$ cat src/rtl/adder_arbiter_if.sv
// rtl/adder_arbiter_if.sv - request, adder and response signal bundle for adder_arbiter
interface adder_arbiter_if #(
    parameter int WIDTH = 4,
    parameter int NREQ  = 4,
    parameter int IDW   = 2
);
    logic [NREQ-1:0]       req_valid_i;
    logic [NREQ-1:0]       req_ready_o;
    logic [2*NREQ-1:0]     req_f_i;
    logic [WIDTH*NREQ-1:0] req_a_i;
    logic [WIDTH*NREQ-1:0] req_b_i;
    logic [1:0]            add_f_o;
    logic [WIDTH-1:0]      add_a_o;
    logic [WIDTH-1:0]      add_b_o;
    logic [WIDTH-1:0]      add_y_i;
    logic                  rsp_valid_o;
    logic                  rsp_ready_i;
    logic [IDW-1:0]        rsp_id_o;
    logic [WIDTH-1:0]      rsp_y_o;
    logic                  rsp_err_o;
    logic                  busy_o;

    modport slave (
        input  req_valid_i, req_f_i, req_a_i, req_b_i, add_y_i, rsp_ready_i,
        output req_ready_o, add_f_o, add_a_o, add_b_o,
               rsp_valid_o, rsp_id_o, rsp_y_o, rsp_err_o, busy_o
    );

    modport master (
        output req_valid_i, req_f_i, req_a_i, req_b_i, add_y_i, rsp_ready_i,
        input  req_ready_o, add_f_o, add_a_o, add_b_o,
               rsp_valid_o, rsp_id_o, rsp_y_o, rsp_err_o, busy_o
    );
endinterface

$ cat src/rtl/adder_arbiter.sv
// rtl/adder_arbiter.sv - round-robin sharing of one registered adder among NREQ requesters
// Optional illegal-function short-cut enabled by ADDER_ARB_ILLEGAL_CHECK_EN.
module adder_arbiter #(
    parameter int WIDTH = 4,
    parameter int NREQ  = 4,
    parameter int IDW   = 2
) (
    input logic            clk,
    input logic            rst,
    adder_arbiter_if.slave bus
);
    typedef enum logic [1:0] {S_IDLE, S_ISSUE, S_WAIT, S_RESP} state_t;

    state_t           state_q, state_d;
    logic [IDW-1:0]   ptr_q, ptr_d;
    logic [IDW-1:0]   id_q, id_d;
    logic [1:0]       f_q, f_d;
    logic [WIDTH-1:0] a_q, a_d;
    logic [WIDTH-1:0] b_q, b_d;
    logic [WIDTH-1:0] y_q, y_d;
    logic [NREQ-1:0]  ready;
    logic             gnt_found;
    logic [IDW-1:0]   gnt_idx;
    logic [1:0]       gnt_f;
`ifdef ADDER_ARB_ILLEGAL_CHECK_EN
    logic             err_q, err_d;
`endif

    function automatic logic [IDW-1:0] wrap_idx(input logic [IDW-1:0] base, input int off);
        int s;
        s = int'(base) + off;
        if (s >= NREQ) s = s - NREQ;
        return s[IDW-1:0];
    endfunction

    // First valid requester at or after the pointer, wrapping at NREQ.
    always_comb begin
        gnt_found = 1'b0;
        gnt_idx   = '0;
        for (int i = 0; i < NREQ; i++) begin
            if (!gnt_found && bus.req_valid_i[wrap_idx(ptr_q, i)]) begin
                gnt_found = 1'b1;
                gnt_idx   = wrap_idx(ptr_q, i);
            end
        end
    end

    assign gnt_f = bus.req_f_i[2*int'(gnt_idx) +: 2];

    always_comb begin
        state_d = state_q;
        ptr_d   = ptr_q;
        id_d    = id_q;
        f_d     = f_q;
        a_d     = a_q;
        b_d     = b_q;
        y_d     = y_q;
        ready   = '0;
`ifdef ADDER_ARB_ILLEGAL_CHECK_EN
        err_d   = err_q;
`endif
        case (state_q)
            S_IDLE: begin
                if (gnt_found) begin
                    ready   = {{(NREQ-1){1'b0}}, 1'b1} << gnt_idx;
                    id_d    = gnt_idx;
                    f_d     = gnt_f;
                    a_d     = bus.req_a_i[WIDTH*int'(gnt_idx) +: WIDTH];
                    b_d     = bus.req_b_i[WIDTH*int'(gnt_idx) +: WIDTH];
                    state_d = S_ISSUE;
`ifdef ADDER_ARB_ILLEGAL_CHECK_EN
                    err_d   = 1'b0;
                    // Unassigned code bypasses the adder; its inputs keep the last legal op.
                    if (gnt_f == 2'b11) begin
                        f_d     = f_q;
                        a_d     = a_q;
                        b_d     = b_q;
                        y_d     = '0;
                        err_d   = 1'b1;
                        state_d = S_RESP;
                    end
`endif
                end
            end
            S_ISSUE: state_d = S_WAIT;
            S_WAIT: begin
                y_d     = bus.add_y_i;
                state_d = S_RESP;
            end
            S_RESP: begin
                if (bus.rsp_ready_i) begin
                    ptr_d   = wrap_idx(id_q, 1);
                    state_d = S_IDLE;
                end
            end
            default: state_d = S_IDLE;
        endcase
    end

    always_ff @(posedge clk or negedge rst) begin
        if (!rst) begin
            state_q <= S_IDLE;
            ptr_q   <= '0;
            id_q    <= '0;
            f_q     <= '0;
            a_q     <= '0;
            b_q     <= '0;
            y_q     <= '0;
`ifdef ADDER_ARB_ILLEGAL_CHECK_EN
            err_q   <= 1'b0;
`endif
        end else begin
            state_q <= state_d;
            ptr_q   <= ptr_d;
            id_q    <= id_d;
            f_q     <= f_d;
            a_q     <= a_d;
            b_q     <= b_d;
            y_q     <= y_d;
`ifdef ADDER_ARB_ILLEGAL_CHECK_EN
            err_q   <= err_d;
`endif
        end
    end

    assign bus.req_ready_o = ready;
    assign bus.add_f_o     = f_q;
    assign bus.add_a_o     = a_q;
    assign bus.add_b_o     = b_q;
    assign bus.rsp_valid_o = (state_q == S_RESP);
    assign bus.rsp_id_o    = id_q;
    assign bus.rsp_y_o     = y_q;
    assign bus.busy_o      = (state_q != S_IDLE);
`ifdef ADDER_ARB_ILLEGAL_CHECK_EN
    assign bus.rsp_err_o   = err_q;
`else
    assign bus.rsp_err_o   = 1'b0;
`endif
endmodule
$ cat src/flat_wrapper.sv
// flat-port wrapper written by rule: the top's interface ports become plain ports
module adder_arbiter_flat 
#(
    parameter int WIDTH = 4,
    parameter int NREQ  = 4,
    parameter int IDW   = 2
)
  (clk, rst, bus_req_valid_i, bus_req_f_i, bus_req_a_i, bus_req_b_i, bus_add_y_i, bus_rsp_ready_i, bus_req_ready_o, bus_add_f_o, bus_add_a_o, bus_add_b_o, bus_rsp_valid_o, bus_rsp_id_o, bus_rsp_y_o, bus_rsp_err_o, bus_busy_o);
  adder_arbiter_if #(.WIDTH(WIDTH), .NREQ(NREQ), .IDW(IDW)) bus_i ();
  input logic clk;
  input logic rst;
  input wire logic [$bits(bus_i.req_valid_i)-1:0] bus_req_valid_i;
  input wire logic [$bits(bus_i.req_f_i)-1:0] bus_req_f_i;
  input wire logic [$bits(bus_i.req_a_i)-1:0] bus_req_a_i;
  input wire logic [$bits(bus_i.req_b_i)-1:0] bus_req_b_i;
  input wire logic [$bits(bus_i.add_y_i)-1:0] bus_add_y_i;
  input wire logic [$bits(bus_i.rsp_ready_i)-1:0] bus_rsp_ready_i;
  output wire logic [$bits(bus_i.req_ready_o)-1:0] bus_req_ready_o;
  output wire logic [$bits(bus_i.add_f_o)-1:0] bus_add_f_o;
  output wire logic [$bits(bus_i.add_a_o)-1:0] bus_add_a_o;
  output wire logic [$bits(bus_i.add_b_o)-1:0] bus_add_b_o;
  output wire logic [$bits(bus_i.rsp_valid_o)-1:0] bus_rsp_valid_o;
  output wire logic [$bits(bus_i.rsp_id_o)-1:0] bus_rsp_id_o;
  output wire logic [$bits(bus_i.rsp_y_o)-1:0] bus_rsp_y_o;
  output wire logic [$bits(bus_i.rsp_err_o)-1:0] bus_rsp_err_o;
  output wire logic [$bits(bus_i.busy_o)-1:0] bus_busy_o;
  assign bus_i.req_valid_i = bus_req_valid_i;
  assign bus_i.req_f_i = bus_req_f_i;
  assign bus_i.req_a_i = bus_req_a_i;
  assign bus_i.req_b_i = bus_req_b_i;
  assign bus_i.add_y_i = bus_add_y_i;
  assign bus_i.rsp_ready_i = bus_rsp_ready_i;
  assign bus_req_ready_o = bus_i.req_ready_o;
  assign bus_add_f_o = bus_i.add_f_o;
  assign bus_add_a_o = bus_i.add_a_o;
  assign bus_add_b_o = bus_i.add_b_o;
  assign bus_rsp_valid_o = bus_i.rsp_valid_o;
  assign bus_rsp_id_o = bus_i.rsp_id_o;
  assign bus_rsp_y_o = bus_i.rsp_y_o;
  assign bus_rsp_err_o = bus_i.rsp_err_o;
  assign bus_busy_o = bus_i.busy_o;
  adder_arbiter #(.WIDTH(WIDTH), .NREQ(NREQ), .IDW(IDW)) u_core (.clk(clk), .rst(rst), .bus(bus_i));
endmodule
$ cat config.mk
export PLATFORM = ihp-sg13g2
export DESIGN_NAME = adder_arbiter_flat
export DESIGN_NICKNAME = d
export VERILOG_FILES = /design/src/rtl/adder_arbiter_if.sv /design/src/rtl/adder_arbiter.sv /design/src/flat_wrapper.sv
export SDC_FILE = /design/constraint.sdc
export NUM_CORES = 1
export LEC_CHECK = 0
export BUFFER_PORTS_ARGS = -buffer_cell sg13g2_buf_2
export CORE_MARGIN = 35
export CORE_UTILIZATION = 45
export CTS_BUF_LIST = sg13g2_buf_16
export CTS_CLUSTER_DIAMETER = 30
export DETAILED_ROUTE_END_ITERATION = 8
export PLACE_DENSITY = 0.76
export SYNTH_ARGS = -nofsm -noshare
export SYNTH_HDL_FRONTEND = slang
export SYNTH_SLANG_ARGS = --single-unit
$ cat constraint.sdc
create_clock -name clk -period 3.5 [get_ports clk]
set_clock_uncertainty 0.15 [all_clocks]
set_input_delay 0.525 -clock clk [delete_from_list [all_inputs] [get_ports clk]]
set_output_delay 0.525 -clock clk [all_outputs]
set_load 0.01 [all_outputs]
==> results.toml, run 1 <==
[worst_setup_path]
worstSetupPathType = "in -> out"
startpoint_type = "input port"
endpoint_kind = "output port"
cp.required_ns = 2.82
worstPathMaxFanout = 6
r2r_setup_slack_ns = 1.69
arrival_ns = 1.39

[routing]
drc = 0
vias = 1389
antenna_left = 0
initialDrtViolationCount = 98
post_drt_via_cell_ratio = 5.72
first_pass_iters = 4
drt_wl_total_mm = 7.47
routedWlPerCell_um = 30.7

[floorplanning]
floorplan.initialDensity_pct = 47.2
pin_count = 74
die_x_um = 145
die-area_um2 = 21100
taps = 0
die_h_um = 145
core_um2 = 5380
row_count = 19

[status]
run_status = "finished clean"

[cts]
cts_tree = "done"
cts.sinks = 20
clock_latency_ns = 0.13
numCtsBuffers = 5
cts_hold_buf = 0
cts_buffer_depth = 2
path_clk_slew_ns = 0.02
cts_setup_buffers = 0
ctsResizeCount = 0
h-tree-depth = 2
root_buffer = "buf_16"

[synthesis]
seq_area_frac_synth_pct = 38.6
yosysTopAreaCell = "dfrbpq_1"
syn_area_per_cell_um2 = 15.5
synth_flop_cell = "dfrbpq_1"
synth_nets = 215
synthDominantCellAreaShare_pct = 38.6
synth_cell_types = 28
synth-seq-cells = 20
syn_inst = 164
synthesis.area_um2 = 2540
ys_top_cells_by_area = "dfrbpq_1 (39%), nand3b_1 (10%), o21ai_1 (8.6%)"
ys_warn_count = 1

[power]
p_per_area_nw_per_um2 = 353
ir_worst_vdd_v = 0.00215
leakage_nw = 148
power_mw = 1.19

[sta]
slew_viol_final = 0
max_freq_mhz = 485
tightest_slew_ns = 0.269
finalCritPeriodShare_pct = 58.9
relSlewSlack_pct = 89.3
fin_crit_ns = 2.06
setup_viol = 0
hold_viol = 0
drv_fanout = 0
rsz0062_at_grt = "false"
finalSetupTns_ns = 0

[placement]
numPortBuffers = 72
gp_congestion = 0.586
hpwl_mm = 6.47
numPlacedInstances = 238

[cells_and_area]
fin_cells = 243
finalNetCount = 296
insertedDiodeCount = 0
synthToLayoutAreaGrowth_pct = 32.1
layout_common_cells = "buf_2 (72), o21ai_1 (24), nand3b_1 (20), dfrbpq_1 (20), buf_1 (18)"
postLayoutCoreUtil_pct = 62.4
layout_commonest_cell = "buf_2"
layout-drive-gt1-share_pct = 32.9

[hold_path]
hold_path.class = "reg -> reg"

[global_routing]
antenna_found_initial = 0
grt_pass1_wl_mm = 10.9
grt_max_degree = 9
grt_usage_pct = 4.68
grt_overflow = 0
grt_pass1_vias = 1550

[run]
max_cap_viol_count = 0
cell families after synthesis:
kind of cell	after synthesis	share of synthesized area [%]
buf+inv	20	8.57
xor+xnor	1	0.571
other cells	1	0.286
mux	4	2.86
flops	20	38.6
simple gates	67	28.0
compound gates	51	21.1
critical path: stages:
cell,delay [ns]
buf_2,0.08
nor2b_1,0.08
o21ai_1,0.12
nand4_1,0.27
nor3_1,0.18
buf_2,0.14
power breakdown:
group,switching (mW),internal [mW]
Clock,0.0695,0.207
Combinational,0.209,0.202
Sequential,0.0421,0.455
Total,0.321,0.865
cells in the mapped netlist, types with 2 or more instances:
cell type / number
buf_8: 3
nand3b_1: 20
nor2_1: 3
a21oi_1: 12
buf_1: 5
dfrbpq_1: 20
or3_1: 10
nand2_1: 8
a21o_1: 2
buf_2: 5
nand2b_1: 2
a221oi_1: 11
and2_1: 13
mux2_1: 4
o21ai_1: 24
nor2b_1: 5
inv_1: 4
buf_4: 3
flip-flops by register name (all words and copies together) (netlist names):
signal               cells
u_core.bus.add_a_o       4
u_core.bus.add_b_o       4
u_core.bus.add_f_o       2
u_core.bus.rsp_id_o      2
u_core.bus.rsp_y_o       4
u_core.ptr_q             2
u_core.state_q           2
metal layers:
layer   wire length (um)  vias to the layer above  global-route usage [%]
Metal5                 0                        -                       0
Metal3              3650                       22                    8.26
Metal4                86                        0                       0
Metal2              3740                      601                    10.7
Metal1                 -                      766                       -
cell type report:
type                            count  area (um^2)
Multi-Input combinational cell    123         1340
Clock buffer                        5          227
Inverter                            4         21.8
Tie cell                            1         7.26
Sequential cell                    20          980
Timing Repair Buffer               90          784
Fill cell                         294         2020
worst paths after layout:
kind	from	to	depth (start not counted)
min in group asynchronous	rst	u_core.bus.add_a_o[2]	1
worst min-delay path	u_core.bus.rsp_y_o[0]	u_core.bus.rsp_y_o[0]	1
worst max register to register	u_core.ptr_q[1]	u_core.bus.add_a_o[0]	9
worst min register to register	u_core.bus.rsp_y_o[0]	u_core.bus.rsp_y_o[0]	1
max in group asynchronous	rst	u_core.ptr_q[1]	2
worst max-delay path	bus_req_valid_i[2]	bus_req_ready_o[3]	6
stage by stage:
stage	hold slack, ns	instance area (um^2)	worst slack, ns
after global routing	0.182	3350	1.34
final	0.164	3350	1.44
after floorplan	0.130	2540	1.65
after detailed placement	0.161	3130	1.33
after global placement	0.159	3130	1.37
after CTS	0.170	3350	1.43
Power figures use the tool's default switching activity.
==> inputs of run 2 (changes only) <==
--- a/config.mk
+++ b/config.mk
@@ -5,6 +5,7 @@
 export SDC_FILE = /design/constraint.sdc
 export NUM_CORES = 1
 export LEC_CHECK = 0
+export ABC_AREA = 1
 export BUFFER_PORTS_ARGS = -buffer_cell sg13g2_buf_2
 export CORE_MARGIN = 35
 export CORE_UTILIZATION = 45
==> constraint.sdc (replaced) <==
create_clock -name clk -period 2 [get_ports clk]
set_clock_uncertainty 0.15 [all_clocks]
set_input_delay 0.3 -clock clk [delete_from_list [all_inputs] [get_ports clk]]
set_output_delay 0.3 -clock clk [all_outputs]
set_load 0.01 [all_outputs]
==> run 2 against run 1 <==
  * Count of clock-buffer cells in the layout stayed put
  * Non-clock buffer count is 4 lower
  * Worst hold slack worse by 0.0070 ns
  * Synthesized cell count is 26% higher
  * Setup slack worse by 1.2 ns
  * Synthesized area is 0.86% higher
  * Sequential share of layout area is 0.78 points lower
  * Critical path depth is 5 higher
  * Core utilization is 1.4 points higher
  * Cell area is 2.9% higher
  * Via count is 7.2% higher
  * Highest routed layer unchanged
==> results.toml, run 2 <==
[status]
run_status = "finished clean"

[hold_path]
min_path_cells = 2
hp-start = "u_core.bus.add_b_o[2]"
hold_path.class = "reg -> reg"
hold-path-endpoint = "u_core.bus.add_b_o[2]"

[cts]
numCtsBuffers = 5
clock_latency_ns = 0.13
cts_tree = "done"
path_clk_slew_ns = 0.02
root_buffer = "buf_16"
ctsResizeCount = 0
cts.sinks = 20
h-tree-depth = 2
cts_setup_buffers = 0
cts_buffer_depth = 2
cts_hold_buf = 0

[sta]
relSlewSlack_pct = 90.6
max_freq_mhz = 557
finalCritPeriodShare_pct = 89.8
tightest_slew_ns = 0.236
hold_viol = 0
setup_viol = 0
finalSetupTns_ns = 0
slew_viol_final = 0
rsz0062_at_grt = "false"
fin_hold_ws_ns = 0.157
drv_fanout = 0
fin_crit_ns = 1.80

[cells_and_area]
synthToLayoutAreaGrowth_pct = 34.8
insertedDiodeCount = 0
fin_cells = 289
finalNetCount = 342
layout-drive-gt1-share_pct = 29.4
layout_commonest_cell = "buf_2"
layout_common_cells = "buf_2 (73), nand2_1 (48), nor2_1 (30), nand3_1 (30), dfrbpq_1 (19)"
final_area_um2 = 3450
nFillCells = 290

[worst_setup_path]
startpoint_type = "register"
r2r_setup_slack_ns = 0.28
worstSetupPathType = "reg -> out"
worstPathMaxFanout = 8
reg2reg_depth = 14
cp.required_ns = 1.55
endpoint_kind = "output port"
arrival_ns = 1.35
worstReg2RegEnd = "u_core.bus.add_a_o[0]"
reg2reg_from = "u_core.ptr_q[0]"

[routing]
routedWlPerCell_um = 26.2
wl_metal3_mm = 3.41
wl_metal2_mm = 4.04
drt_wl_total_mm = 7.56
wl_metal4_um = 113
antenna_left = 0
drc = 0
vias = 1489
first_pass_iters = 4
initialDrtViolationCount = 74
post_drt_via_cell_ratio = 5.15

[synthesis]
synth-seq-cells = 20
seq_area_frac_synth_pct = 38.2
synth_nets = 258
synth_cell_types = 24
syn_area_per_cell_um2 = 12.4
syn_inst = 207
synth_flop_cell = "dfrbpq_1"
yosysTopAreaCell = "dfrbpq_1"
ys_top_cells_by_area = "dfrbpq_1 (38%), nand2_1 (14%), nand3_1 (11%)"
ys_warn_count = 1
synthesis.area_um2 = 2560
yosys-top-cells-count = "nand2_1 (48), nand3_1 (30), nor2_1 (30)"
synthDominantCellAreaShare_pct = 38.2
synth.most_common_cell = "nand2_1"

[floorplanning]
core_um2 = 5410
die_h_um = 145
taps = 0
pin_count = 74
row_count = 19
die-area_um2 = 21200
die_x_um = 145
floorplan.initialDensity_pct = 47.3

[run]
max_cap_viol_count = 0

[placement]
hpwl_mm = 6.61
gp_congestion = 0.539
numPortBuffers = 72
place_area_um2 = 3220
numPlacedInstances = 284

[global_routing]
grt_pass1_vias = 1547
antenna_found_initial = 0
grt_pass1_wl_mm = 11.2
grt_max_degree = 9
grt_overflow = 0
grt_usage_pct = 4.77
==> run 2: layer usage <==
metal	GRT usage (%)	vias up	share of wire [%]
Metal5	0	-	0
Metal4	0	0	1.5
Metal3	7.62	24	45
Metal2	11.9	622	53
Metal1	-	843	-
==> run 2: worst max path at each step <==
stage / from / to
floorplan: bus_req_valid_i[1] / bus_req_ready_o[0]
global placement: u_core.ptr_q[0] / u_core.bus.add_a_o[0]
detailed placement: u_core.ptr_q[0] / u_core.bus.add_a_o[0]
CTS: u_core.ptr_q[0] / bus_req_ready_o[0]
global route: u_core.ptr_q[0] / bus_req_ready_o[0]
finish: u_core.ptr_q[0] / bus_req_ready_o[0]
==> run 2: layout make-up <==
type | instances | area [um^2] | area share, %
multi-input combinational | 161 | 1390 | 40.3
sequential | 20 | 982 | 28.4
timing repair buffer | 86 | 757 | 21.9
clock buffer | 5 | 227 | 6.57
inverter | 16 | 88.9 | 2.57
tie | 1 | 7.26 | 0.210
==> run 2: cells by family after synthesis <==
kind of cell / Yosys count / share of synthesized area [%]
flops: 20 / 38.2
mux: 4 / 2.83
other cells: 1 / 0.283
compound gates: 13 / 4.60
simple gates: 141 / 45.2
xor+xnor: 3 / 1.70
buf+inv: 25 / 7.15
==> run 2: critical path: stages (launching register included) <==
cell	delay [ns]
dfrbpq_2	0.22
buf_1	0.12
nand2_1	0.05
nand2_1	0.07
nor2_1	0.10
nor2_1	0.07
nand2_1	0.04
nand3_1	0.09
nand2_2	0.09
buf_2	0.14
and3_1	0.13
buf_2	0.09
==> run 2: metrics by stage <==
stage               setup WS (ns)  util (%)
floorplan                   0.497         -
global placement            0.237      59.6
detailed placement          0.209      59.6
CTS                         0.123      63.8
global route               0.0600      63.8
finish                      0.204      63.8
Power of run 2 is left out: the tool's default activity adds up to more than one toggle a clock period on the data nets, which glitch-free logic cannot reach.
==> inputs of run 3 (changes only) <==
==> constraint.sdc (replaced) <==
create_clock -name clk -period 2.3 [get_ports clk]
set_clock_uncertainty 0.15 [all_clocks]
set_input_delay 0.345 -clock clk [delete_from_list [all_inputs] [get_ports clk]]
set_output_delay 0.345 -clock clk [all_outputs]
set_load 0.01 [all_outputs]
==> run 3 against run 2 <==
  * Largest cell class unchanged
  * Non-clock buffer count did not move
  * Global-route usage about the same
  * Die area did not move
  * Sequential share of layout area hardly changed
  * Count of clock-buffer cells in the layout unchanged
  * First-iteration DRC count is 43% higher
==> results.toml, run 3 (synthesis gave the netlist of run 2 again) <==
[floorplanning]
pin_count = 74
floorplan.initialDensity_pct = 47.3
row_count = 19
taps = 0
die-area_um2 = 21200
core_um2 = 5410
die_x_um = 145
die_h_um = 145

[status]
run_status = "finished clean"

[cells_and_area]
layout_common_cells = "buf_2 (72), nand2_1 (48), nor2_1 (30), nand3_1 (30), dfrbpq_1 (20)"
synthToLayoutAreaGrowth_pct = 34.6
layout_commonest_cell = "buf_2"
fin_cells = 289
layout-drive-gt1-share_pct = 28.7
finalNetCount = 342
final_area_um2 = 3450
insertedDiodeCount = 0

[sta]
finalSetupTns_ns = 0
slew_viol_final = 0
fin_hold_ws_ns = 0.158
finalCritPeriodShare_pct = 89.3
hold_viol = 0
fin_crit_ns = 2.05
tightest_slew_ns = 0.233
max_freq_mhz = 487
setup_viol = 0
drv_fanout = 0
rsz0062_at_grt = "false"
relSlewSlack_pct = 90.7

[worst_setup_path]
worstPathMaxFanout = 8
cpMaxStageDelayCell = "dfrbpq_1"
reg2reg_from = "u_core.ptr_q[0]"
startpoint_type = "register"
r2r_setup_slack_ns = 0.38
endpoint_kind = "output port"
path_cells = "buf_1 > inv_2 > nand2_1 > nand2_1 > inv_1 > nand2_1 > nand2_1 > nand3_1 > nand2_2 > buf_1 > and3_1 > buf_2"
crit_start = "u_core.ptr_q[0]"
arrival_ns = 1.56
worstReg2RegEnd = "u_core.bus.add_b_o[2]"
worstSetupPathType = "reg -> out"
cp.required_ns = 1.80
cp-endpoint = "bus_req_ready_o[0]"
max_stage_delay_ns = 0.22
reg2reg_depth = 16
crit_path_frequent_cell = "nand2_1"

[cts]
cts_hold_buf = 0
root_buffer = "buf_16"
clock_latency_ns = 0.13
cts_tree = "done"
cts.sinks = 20
path_clk_slew_ns = 0.02
ctsResizeCount = 0
cts_setup_buffers = 0
numCtsBuffers = 5
h-tree-depth = 2
cts_buffer_depth = 2

[routing]
drt_wl_total_mm = 7.56
routedWlPerCell_um = 26.2
vias = 1548
antenna_left = 0
drc = 0
first_pass_iters = 4
post_drt_via_cell_ratio = 5.36
initialDrtViolationCount = 106

[placement]
gp_congestion = 0.543
numPlacedInstances = 284
hpwl_mm = 6.52
place_area_um2 = 3220
numPortBuffers = 72

[global_routing]
grt_pass1_vias = 1578
antenna_found_initial = 0
grt_pass1_wl_mm = 11.1
grt_usage_pct = 4.81
grt_max_degree = 9
grt_overflow = 0

[hold_path]
hp-start = "u_core.bus.add_a_o[1]"
hold_path.class = "reg -> reg"

[run]
max_cap_viol_count = 0
-- run 3: changes by cell type in the layout (fill, tap and decap cells not counted) --
cell,before,now
buf_1,13,14
buf_2,73,72
dfrbpq_1,19,20
dfrbpq_2,1,0
-- run 3: critical path: cells and delay by family (launching register included) --
kind,cells,cell delay [ns]
DFF,1,0.22
buffers and inverters,5,0.57
and+or+nand+nor,7,0.62
-- run 3: area by class of cell --
cell class	count	area, um^2
fill	313	1960
clock buffer	5	227
timing repair buffer	86	755
multi-input combinational	161	1390
inverter	16	88.9
sequential	20	980
tie	1	7.26
-- run 3: through the flow --
| step | utilization [%] | worst slack, ns |
|---|---|---|
| 2_1_floorplan | - | 0.707 |
| 3_3_place_gp | 59.5 | 0.448 |
| 3_5_place_dp | 59.5 | 0.381 |
| 4_1_cts | 63.7 | 0.230 |
| 5_1_grt | 63.7 | 0.0193 |
| 6_report | 63.7 | 0.247 |
-- run 3: how the worst min path moves through the flow --
stage	to	slack, ns	cells past startpoint
2_1_floorplan	u_core.bus.add_a_o[1]	0.16	2
3_3_place_gp	u_core.bus.add_b_o[3]	0.15	2
3_5_place_dp	u_core.bus.add_a_o[1]	0.15	2
4_1_cts	u_core.bus.add_a_o[1]	0.16	2
5_1_grt	u_core.bus.add_f_o[0]	0.18	2
6_report	u_core.bus.add_a_o[1]	0.16	2
-- run 3: routing by layer --
metal	vias up	wire length, um	share of wire, %	track usage (%)
Metal2	672	4030	53	11.9
Metal3	32	3360	44	7.72
Metal5	-	0	0	0
Metal4	0	178	2.4	0
Metal1	844	-	-	-
Power of run 3 is left out for the same reason.
